--- src/rtl/lock_pkg.sv ---
// Shared types and constants for the smart-lock serial key path.
package lock_pkg;

  typedef enum logic [1:0] {
    IDLE = 2'd0,
    SEND = 2'd1,
    GAP  = 2'd2
  } state_t;

  localparam int DEFAULT_CODE_W = 4;

  // Unlock pattern expected by the serial lock detector.
  localparam logic [3:0] LOCK_CODE = 4'b1011;

endpackage

--- src/rtl/lock_piso.sv ---
// Parallel-in/serial-out shift register, MSB first.
// msb_next is the MSB the register will hold after the current edge, so the
// owner can register it as its serial output without an extra cycle of delay.
module lock_piso #(
  parameter int W = 4
) (
  input  logic         clk,
  input  logic         reset_n,
  input  logic         load,
  input  logic         shift,
  input  logic [W-1:0] din,
  output logic         msb_next
);

  logic [W-1:0] sr;

  // Load has priority over shift; shifting pulls zeros in from the LSB.
  always_ff @(posedge clk or negedge reset_n) begin
    if (!reset_n) begin
      sr <= '0;
    end else if (load) begin
      sr <= din;
    end else if (shift) begin
      sr <= {sr[W-2:0], 1'b0};
    end
  end

  assign msb_next = load  ? din[W-1] :
                    shift ? sr[W-2]  :
                            sr[W-1];

endmodule

--- src/rtl/lock_key_tx.sv ---
// Serial key transmitter: shifts a latched code out MSB-first, then holds the
// line low for a programmable gap, framed by a start/busy/done handshake.
module lock_key_tx
  import lock_pkg::*;
#(
  parameter int CODE_W = DEFAULT_CODE_W,
  parameter int GAP_W  = 4
) (
  input  logic              clk,
  input  logic              reset_n,
  input  logic              start,
  input  logic [CODE_W-1:0] code,
  input  logic [GAP_W-1:0]  gap,
  output logic              dout,
  output logic              dout_valid,
  output logic              busy,
  output logic              done
);

  localparam int CNT_W = $clog2(CODE_W);

  state_t             state, state_n;
  logic [CNT_W-1:0]   bit_cnt, bit_cnt_n;
  logic [GAP_W-1:0]   gap_cnt, gap_cnt_n;
  logic               dout_n, dout_valid_n, busy_n, done_n;
  logic               load, shift, msb_next;

  lock_piso #(
    .W (CODE_W)
  ) u_piso (
    .clk      (clk),
    .reset_n  (reset_n),
    .load     (load),
    .shift    (shift),
    .din      (code),
    .msb_next (msb_next)
  );

  // State, counters and all outputs are registered; reset aborts any frame.
  always_ff @(posedge clk or negedge reset_n) begin
    if (!reset_n) begin
      state      <= IDLE;
      bit_cnt    <= '0;
      gap_cnt    <= '0;
      dout       <= 1'b0;
      dout_valid <= 1'b0;
      busy       <= 1'b0;
      done       <= 1'b0;
    end else begin
      state      <= state_n;
      bit_cnt    <= bit_cnt_n;
      gap_cnt    <= gap_cnt_n;
      dout       <= dout_n;
      dout_valid <= dout_valid_n;
      busy       <= busy_n;
      done       <= done_n;
    end
  end

  // Next-state logic: accept start in IDLE, count code bits, then count the gap.
  always_comb begin
    state_n      = state;
    bit_cnt_n    = bit_cnt;
    gap_cnt_n    = gap_cnt;
    dout_valid_n = 1'b0;
    done_n       = 1'b0;
    load         = 1'b0;
    shift        = 1'b0;

    case (state)
      IDLE: begin
        if (start) begin
          load         = 1'b1;
          gap_cnt_n    = gap;
          bit_cnt_n    = CNT_W'(CODE_W - 1);
          dout_valid_n = 1'b1;
          state_n      = SEND;
        end
      end
      SEND: begin
        if (bit_cnt != '0) begin
          shift        = 1'b1;
          bit_cnt_n    = bit_cnt - 1'b1;
          dout_valid_n = 1'b1;
        end else if (gap_cnt != '0) begin
          state_n = GAP;
        end else begin
          state_n = IDLE;
          done_n  = 1'b1;
        end
      end
      GAP: begin
        gap_cnt_n = gap_cnt - 1'b1;
        // A count of 1 here is the last gap cycle; <= guards a corrupted 0.
        if (gap_cnt <= GAP_W'(1)) begin
          state_n = IDLE;
          done_n  = 1'b1;
        end
      end
      default: begin
        state_n = IDLE;
      end
    endcase

    // The line is forced low whenever it does not carry a code bit.
    dout_n = dout_valid_n & msb_next;
    busy_n = (state_n != IDLE);
  end

endmodule

--- config.mk ---
export PLATFORM = asap7
export DESIGN_NAME = lock_key_tx
export DESIGN_NICKNAME = d
export VERILOG_FILES = /design/src/rtl/lock_pkg.sv /design/src/rtl/lock_piso.sv /design/src/rtl/lock_key_tx.sv
export SDC_FILE = /design/constraint.sdc
export NUM_CORES = 1
export LEC_CHECK = 0
export ABC_AREA = 1
export BUFFER_PORTS_ARGS = -buffer_cell BUFx2_ASAP7_75t_R
export CORE_UTILIZATION = 60
export CORNER = WC
export DETAILED_ROUTE_END_ITERATION = 8
export PLACE_DENSITY = 0.84
export RECOVER_POWER = 25
export SYNTH_ARGS = -nofsm -noshare
export SYNTH_HDL_FRONTEND = slang
export SYNTH_SLANG_ARGS = --single-unit
export TNS_END_PERCENT = 5
--- constraint.sdc ---
# times in ps, capacitances in fF
create_clock -name clk -period 890 [get_ports clk]
set_clock_uncertainty 15 [all_clocks]
set_input_delay 89 -clock clk [delete_from_list [all_inputs] [get_ports clk]]
set_output_delay 89 -clock clk [all_outputs]
set_load 2 [all_outputs]
==> run metrics, run 1 <==
Synth cell types 24; fin worst setup slack roughly 460 ps; WL M2 74 um; largest family of logic cells by synthesized area simple AND/OR/NAND/NOR gates; n_diodes 0; Adder-Cell Fraction of Synth Area 0; Yosys top cell area share 0.3978; Final Cycle Share 0.4776; most numerous cell in the Yosys netlist NAND2x1; share of cells above drive strength 1 0.2727; Ports 15; M4 routed WL 20 um; Seq cells post-synth 14; Top FF cell, synth DFFASRHQNx1; number of setup buffers added after CTS 0; ANT nets after route 0; GR Util All Layers 0.06565; CTS Buf Count 3; via count ~840; kind of critical path flop to output pin; DR WL/cell 1.355 um; Initial Utilization 0.6259; Leakage 0.1290 uW; Worst setup EP type output pin; Worst-Skew Late Latency 64 ps; DR iter-0 viols 13; Final HPWL DP approximately 170 um; Core Util, Final 0.7462; post-synthesis xor/xnor area fraction 0.01202; Slew Viols, Final 0; Worst Path Buf+Inv 2; input/output buffers 14; Clock Sinks 14; fraction of registers with async set/reset 1.000; cts hold-fix bufs 0; Max Root-Sink Buffers 2; die area 45.09 um^2; Cells after Synth slightly above 90; Vias/cell 5.439; average cell area after synthesis between 0.1 and 0.15 um^2; H-tree Lvls 1; first-pass GRT wire length 355 um; yosys warns 1; final WL around 210 um; compound-gate portion of the synthesized area 0.1344; top post-synthesis cells by area DFFASRHQNx1 40%, NAND2x1 13%, OAI21x1 6.1%; iteration count of the initial detailed-routing pass 4; TritonCTS clock tree done; WL M3 105 um; dpl ws between 400 and 500 ps; reg2reg end u_piso.sr[0]$_DFFE_PN0P_; CP max FO 11; post-layout min period ~430 ps; # resized after CTS 0; Peak supply drop between 2000 and 3000 uV; worst r2r src dout_valid$_DFF_PN0_; R2R setup slack 489 ps; Post-Syn Area 13.34 um^2; type of the most critical hold path input pin to asynchronous set/reset pin; vias in the first global route 844; Final setup viols 0; grt ovf 0; Critical Path Max Stage Delay 171 ps; critical path's slowest cell DFFASRHQNx1; RSZ-0062 raised after global routing false; worst path arrival time 321 ps; core footprint 21.32 um^2; endpoint required time on the critical path 786 ps; top cell type by total area after synthesis DFFASRHQNx1; pwr/cell area approximately 6000 mW/mm^2; slew margin rel. 0.4080; R2R cell count 6; Die X 6.715 um; simple-gate share of the synthesized area 0.3760; clock-pin slew on the worst setup and hold paths 41 ps; fin nets 133; synth cell count leaders 20 x NAND2x1, 14 x DFFASRHQNx1, 8 x NOR2x1; worst slew pin tran 189.4 ps; Worst Setup Start Kind flop; status completed; Syn-to-layout area delta 19.23%; DRC Markers 0; final hold violations 0; Setup TNS 0 ps; CP delay by family, top flip-flops; global placer's final weighted congestion 0.5014; crit-path cells INVx4, BUFx2; Die Ht around 6.7 um; FP Rows 17; Max Cap Viol 0; largest net degree at the start of global routing 15; CTS root buf BUFx2; maximum clock rate roughly 2400 MHz; post-synthesis sequential area ratio 0.3978
-- area by class of cell --
cell class	instances	area [um^2]
Multi-Input combinational cell	64	6.969
Fill cell	122	5.409
Sequential cell	14	5.307
Timing Repair Buffer	14	1.021
Tap cell	34	0.9914
Inverter	11	0.6124
Tie cell	14	0.6124
Clock buffer	4	0.3937
-- where the power goes --
group          internal, uW  switching [uW]  leakage, uW
registers              24.2            10.6       0.0325
logic                  19.3            28.0       0.0904
clock network          5.64            4.83      0.00613
-- sequential cells by signal (all words and copies together) (netlist names) --
| signal | cells |
|---|---|
| bit_cnt | 2 |
| busy | 1 |
| done | 1 |
| dout | 1 |
| dout_valid | 1 |
| gap_cnt | 4 |
| state | 1 |
| u_piso.sr | 3 |
-- routing by layer --
layer / share of wire / global-route usage
M7: 0 / 0
M6: 0 / 0
M5: 0.043 / 0.02886
M4: 0.095 / 0.03304
M3: 0.50 / 0.1333
M2: 0.35 / 0.1270
-- worst max path at each step --
stage,cells past startpoint,start,endpoint
2_1_floorplan,6,dout_valid$_DFF_PN0_,u_piso.sr[0]$_DFFE_PN0P_
3_3_place_gp,6,dout_valid$_DFF_PN0_,u_piso.sr[0]$_DFFE_PN0P_
3_5_place_dp,6,dout_valid$_DFF_PN0_,u_piso.sr[0]$_DFFE_PN0P_
4_1_cts,2,dout_valid$_DFF_PN0_,dout_valid
5_1_grt,2,dout_valid$_DFF_PN0_,dout_valid
6_report,2,dout_valid$_DFF_PN0_,dout_valid
-- logic make-up (layout without fill, tap and decap cells) --
group | after synthesis | count (layout)
AOI/OAI and AO/OA | 16 | 16
xor gates and xnor gates | 1 | 1
buffers and inverters | 13 | 29
DFF | 14 | 14
other | 1 | 14
and+or+nand+nor | 47 | 47
-- metrics by stage --
step	hold slack [ps]	area (um^2)	cells	total power [uW]
finish	9.879	15.91	155	92.72
global route	8.076	15.91	155	96.32
CTS	10.68	15.91	155	92.93
detailed placement	72.83	15.51	151	82.66
global placement	72.81	15.51	151	81.43
floorplan	45.75	13.91	105	78.75
-- placed cells by master, fill, tap and decap left out, drive strengths merged --
cell / n
NAND2: 22
BUF: 18
DFFASRHQN: 14
TIEHI: 14
NOR2: 11
INV: 11
OAI21: 7
AOI21: 5
NAND3: 4
AND2: 3
AND4: 3
AO21: 3
NOR3: 2
AO22: 1
XOR2: 1
OR2: 1
AND3: 1
Power figures use the tool's default switching activity.
==> run 2, diff against run 1 <==
- ABC_AREA: 1 -> 0
- CORE_UTILIZATION: 60 -> 54
- PLACE_DENSITY: 0.84 -> 0.78
- clock period: 890 -> 400 ps (I/O delays scaled with it)
==> run metrics, run 2 <==
Die Ht 6.635 um (was 6.715 um); n_diodes 0 (unchanged); Worst Setup Start Kind flop (unchanged); Max Cap Viol 0 (unchanged); Top reg by flops gap_cnt (unchanged); share of cells above drive strength 1 0.4035 (was 0.2727); Worst Path Buf+Inv 2 (unchanged); CTS Buf Count 3 (unchanged); Slew Viols, Final 0 (unchanged); Setup TNS 0 ps (unchanged); type of the most critical hold path input pin to asynchronous set/reset pin (unchanged); clock-pin slew on the worst setup and hold paths 41 ps (about the same); vias in the first global route 819 (was 844); Post-Syn Area 11.61 um^2 (was 13.34 um^2); crit-path cells INVx2, BUFx2 (was INVx4, BUFx2); fillers 111 (was 122); CTS root buf BUFx2 (unchanged); Seq cells post-synth 14 (unchanged); pwr/cell area 12770 mW/mm^2 (was 5829 mW/mm^2); via count 847 (was 843); CP max FO 11 (unchanged); first-pass GRT wire length 341 um (was 355 um); status completed (unchanged); leading cell types in the layout, fill and taps excluded 26 x BUFx2, 14 x DFFASRHQNx1, 14 x TIEHIx1 (was 20 x NAND2x1, 17 x BUFx2, 14 x DFFASRHQNx1, 14 x TIEHIx1, 8 x NOR2x1); kind of critical path flop to output pin (unchanged); TritonCTS clock tree done (unchanged); Cells after Synth 78 (was 92); synth cell count leaders 14 x DFFASRHQNx1, 11 x INVx1, 6 x NAND2x1 (was 20 x NAND2x1, 14 x DFFASRHQNx1, 8 x NOR2x1); most numerous cell in the Yosys netlist DFFASRHQNx1 (was NAND2x1); Worst setup EP type output pin (unchanged); Ports 15 (unchanged); post-synthesis sequential area ratio 0.4573 (was 0.3978); slew margin rel. 0.5946 (was 0.4080); H-tree Lvls 1 (unchanged); largest net degree at the start of global routing 15 (unchanged); average cell area after synthesis 0.1488 um^2 (was 0.1450 um^2); GR Util All Layers 0.06127 (was 0.06565); most common cell after layout, fill and taps aside BUFx2 (was NAND2x1); DRC Markers 0 (unchanged); DR iter-0 viols 29 (was 13); Top Registers gap_cnt: 4 flops, u_piso.sr: 3 flops, bit_cnt: 2 flops (unchanged); grt ovf 0 (unchanged); fin nets 126 (was 133); Design Power 189.0 uW (was 92.72 uW); Final Cycle Share 0.9237; FP Rows 16 (was 17); iteration count of the initial detailed-routing pass 4 (unchanged); Worst-Skew Late Latency 63 ps (was 64 ps); top post-synthesis cells by area DFFASRHQNx1 46%, NAND2x1 4.5%, INVx1 4.1% (was DFFASRHQNx1 40%, NAND2x1 13%, OAI21x1 6.1%); Clock Sinks 14 (unchanged); Critical Path Max Stage Delay 146 ps (was 171 ps); Yosys top cell area share 0.4573 (was 0.3978); Die X 6.635 um (was 6.715 um); CP delay by family, top flip-flops (unchanged); global placer's final weighted congestion 0.4873 (was 0.5014); fraction of registers with async set/reset 1.000 (unchanged); die area 44.02 um^2 (was 45.09 um^2); RSZ-0062 raised after global routing false (unchanged); Final setup viols 0 (unchanged); Initial Utilization 0.5853 (was 0.6259); DR WL/cell 1.370 um (was 1.355 um); core footprint 19.83 um^2 (was 21.32 um^2); yosys warns 1 (unchanged); top cell type by total area after synthesis DFFASRHQNx1 (unchanged); ANT nets after route 0 (unchanged); Final HPWL DP 150.2 um (was 169.5 um); # resized after CTS 0 (unchanged); Max Root-Sink Buffers 2 (unchanged); Vias/cell 5.801 (was 5.439); Top FF cell, synth DFFASRHQNx1 (unchanged); worst path arrival time 314 ps (was 321 ps); input/output buffers 14 (unchanged); final hold violations 0 (unchanged); worst slew pin tran 129.7 ps (was 189.4 ps); endpoint required time on the critical path 345 ps (was 786 ps); final WL 200 um (was 210 um); Peak supply drop 4670 uV (was 2535 uV); Syn-to-layout area delta 27.51% (was 19.23%); critical path's slowest cell DFFASRHQNx1 (unchanged); Leakage 0.1257 uW (was 0.1290 uW); number of flip-flops in the largest register 4 (unchanged); maximum clock rate 2707 MHz; Synth cell types 28 (was 24); post-layout min period 369.5 ps
run 2: changes by cell type in the layout (fill, tap and decap cells not counted), moves of 4 or more:
cell and change:
OAI21x1 -7, NAND2x1 -14, OA21x2 +4, INVx1 +4, AND3x1 +4, AOI21x1 -5
NOR2x1 -7, BUFx2 +9
run 2: metal layers:
layer  vias up  global-route usage  routed length (um)
M6           0                   0                   0
M7           -                   0                   0
M5           0             0.02309                   9
M3          56              0.1213                  95
M1         330                   -                   -
M2         448              0.1358                  72
M4          13             0.02059                  23
run 2: layout make-up:
type,instances,area (um^2),area share
Clock buffer,4,0.3937,0.02660
Sequential cell,14,5.307,0.3586
Multi-Input combinational cell,45,5.190,0.3507
Tap cell,32,0.9331,0.06305
Timing Repair Buffer,24,1.764,0.1192
Tie cell,14,0.6124,0.04138
Inverter,13,0.5978,0.04039
run 2: cell families (layout without fill, tap and decap cells):
family / count (synthesis) / count (layout) / share of synthesized area
AND/OR/NAND/NOR: 20 / 20 / 0.1759
flip-flops: 14 / 14 / 0.4573
AO/OA/AOI/OAI: 25 / 25 / 0.2714
other: 1 / 14 / 0.003769
buffers and inverters: 18 / 41 / 0.09171
run 2: what timing repair did:
action	CTS	global route
hold endpoints to repair	18	0
hold buffers	6	0
setup buffers	0	0
setup endpoints to repair	0	0
run 2: worst paths after layout:
path | from | endpoint | slack (ps) | cells past startpoint
max | dout_valid$_DFF_PN0_ | dout_valid | 31 | 2
min | reset_n | gap_cnt[0]$_DFFE_PN0P_ | 6 | 3
max reg2reg | dout_valid$_DFF_PN0_ | state[1]$_DFF_PN0_ | 53 | 3
min reg2reg | gap_cnt[3]$_DFFE_PN0P_ | gap_cnt[3]$_DFFE_PN0P_ | 75 | 1
max in group asynchronous | reset_n | busy$_DFF_PN0_ | 331 | 3
min in group clk | code[2] | u_piso.sr[2]$_DFFE_PN0P_ | 11 | 3
run 2: worst reg2reg max path: cells and delay by family, from the launching register on:
kind / cells / stage delay, ps
AND/OR/NAND/NOR: 2 / 104
buffers and inverters: 1 / 57
flip-flops: 1 / 143
run 2: metrics by stage:
stage               cell area (um^2)  setup slack (ps)  utilization  cells  hold WS (ps)
floorplan                      12.17             74.40            -     91        -3.248
global placement               13.97             58.57       0.7044    136         40.84
detailed placement             13.97             55.24       0.7044    136         41.25
CTS                            14.80             31.30       0.7463    146         7.137
global route                   14.80             16.67       0.7463    146         6.153
finish                         14.80             30.54       0.7463    146         6.147
run 2: where the power goes:
part           switching [uW]  internal (uW)
combinational            46.1           47.3
sequential               18.1           54.4
clock                    10.4           12.6
total                    74.6            114
==> run 3, diff against run 2 <==
- ABC_AREA: 0 -> 1
- CORE_UTILIZATION: 54 -> 56
- PLACE_DENSITY: 0.78 -> 0.8
==> run metrics, run 3 (same netlist as run 1, synthesis figures left out) <==
iteration count of the initial detailed-routing pass 2 (was 4); vias in the first global route 889 (was 819); worst r2r src dout_valid$_DFF_PN0_ (unchanged); Top reg by flops gap_cnt (unchanged); Slew Viols, Final 0 (unchanged); clock-pin slew on the worst setup and hold paths 40 ps (was 41 ps); most common cell after layout, fill and taps aside BUFx2 (unchanged); Net Sw Frac 0.4665 (was 0.3945); sequential power share 0.330 (was 0.384); largest net degree at the start of global routing 15 (unchanged); DR WL/cell 1.331 um (was 1.370 um); Core Util, Final 0.7574 (was 0.7463); Max Cap Viol 0 (unchanged); Top Registers gap_cnt: 4 flops, u_piso.sr: 3 flops, bit_cnt: 2 flops (unchanged); FP Rows 17 (was 16); first-pass GRT wire length 376 um (was 341 um); Syn-to-layout area delta 25.24% (was 27.51%); worst slew pin tran 138.1 ps (was 129.7 ps); CTS root buf BUFx2 (unchanged); fin nets 144 (was 126); TritonCTS clock tree done (unchanged); CP max FO 8 (was 11); CP startpoint dout_valid$_DFF_PN0_ (unchanged); cell-internal power 112.9 uW (was 114.3 uW); Leakage 0.1397 uW (was 0.1257 uW); maximum clock rate 2766 MHz (was 2707 MHz); Initial Utilization 0.6048 (was 0.5853); Final HPWL DP 173.1 um (was 150.2 um); post-layout min period 361.5 ps (was 369.5 ps); input/output buffers 14 (unchanged); H-tree Lvls 1 (unchanged); type of the most critical hold path input pin to flop (was input pin to asynchronous set/reset pin); worst path arrival time 380 ps (was 314 ps); Worst-Skew Late Latency 63 ps (about the same); n_diodes 0 (unchanged); DR iter-0 viols 21 (was 29); Worst setup EP type flop (was output pin); GR Util All Layers 0.06125 (was 0.06127); Gate power share 0.561 (was 0.495); Max Root-Sink Buffers 2 (unchanged); ANT nets after route 0 (unchanged); Final Cycle Share 0.9037 (was 0.9237); status completed (unchanged); final WL 221 um (was 200 um); net switching power 98.84 uW (was 74.55 uW); global placer's final weighted congestion 0.5070 (was 0.4873); Ports 15 (unchanged); number of setup buffers added after CTS 0 (unchanged); kind of critical path flop to flop (was flop to output pin); Peak supply drop 4986 uV (was 4670 uV); pwr/cell area 12680 mW/mm^2 (was 12770 mW/mm^2); core footprint 22.06 um^2 (was 19.83 um^2); Storage cell area 5.307 um^2 (unchanged); Vias/cell 5.361 (was 5.801); endpoint required time on the critical path 418 ps (was 345 ps); DRC Markers 0 (unchanged); Setup TNS 0 ps (unchanged); final hold violations 0 (unchanged); Clock Sinks 14 (unchanged); via count 890 (was 847); Final setup viols 0 (unchanged); share of cells above drive strength 1 0.3333 (was 0.4035); fillers 113 (was 111); RSZ-0062 raised after global routing false (unchanged); die area 47.33 um^2 (was 44.02 um^2); Multi-input gate area 6.969 um^2 (was 5.190 um^2); slew margin rel. 0.5684 (was 0.5946); HP Start gap[2]; Worst Setup Start Kind flop (unchanged); number of flip-flops in the largest register 4 (unchanged); Die Ht 6.880 um (was 6.635 um); grt ovf 0 (unchanged); Die X 6.880 um (was 6.635 um); clock power share 0.110 (was 0.121); leading cell types in the layout, fill and taps excluded 28 x BUFx2, 20 x NAND2x1, 14 x DFFASRHQNx1, 14 x TIEHIx1, 8 x NOR2x1 (was 26 x BUFx2, 14 x DFFASRHQNx1, 14 x TIEHIx1); CTS Buf Count 3 (unchanged)
run 3: final timing paths:
path | end | slack [ps] | cells past startpoint
worst max register to register | u_piso.sr[0]$_DFFE_PN0P_ | 39 | 7
worst max-delay path | u_piso.sr[0]$_DFFE_PN0P_ | 39 | 7
max in group asynchronous | gap_cnt[3]$_DFFE_PN0P_ | 331 | 3
worst min-delay path | gap_cnt[2]$_DFFE_PN0P_ | 7 | 4
worst min register to register | u_piso.sr[0]$_DFFE_PN0P_ | 71 | 1
min in group asynchronous | u_piso.sr[1]$_DFFE_PN0P_ | 9 | 3
run 3: through the flow:
stage	area (um^2)	std cells	hold WS, ps	setup WS [ps]	total power [uW]
4_1_cts	16.71	166	7.203	37.88	211.3
3_5_place_dp	15.80	155	41.65	43.55	187.6
3_3_place_gp	15.80	155	41.31	52.74	186.1
2_1_floorplan	13.91	105	-3.248	72.50	175.1
5_1_grt	16.71	166	5.595	25.21	219.7
6_report	16.71	166	6.653	38.51	211.9
run 3: power groups by stage:
stage	sequential, uW	clock (uW)	combinational, uW
after floorplan	69.3	0	106
after global placement	70.3	0	116
after detailed placement	70.7	0	117
after CTS	69.7	23.4	118
after global routing	71.0	24.2	125
final	69.9	23.2	119
run 3: final cells by class:
class	count	area share
clock buffers	4	0.02356
inverters	11	0.03665
multi-input cells	64	0.4171
flip-flops and latches	14	0.3176
well taps	34	0.05934
repair buffers	25	0.1091
tie cells	14	0.03665
run 3: timing repair:
action,CTS,global route
resized for setup,0,0
hold buffers,7,0
hold endpoints to repair,19,0
run 3: per-layer routing:
layer  share of wire  routed length, um  track usage  vias to the layer above
M1                 -                  -            -                      356
M2              0.39                 86       0.1358                      472
M3              0.48                106       0.1159                       51
M4             0.090                 20      0.02144                       11
M5             0.036                  8      0.02890                        0
M6                 0                  0            0                        0
M7                 0                  0            0                        -
run 3: critical path, stage by stage, from the launching register on:
cell	delay, ps
DFFASRHQNx1	92
BUFx2	58
INVx4	25
NAND2x2	38
NOR2x2	35
NOR2x2	33
INVx4	16
OAI21x1	17
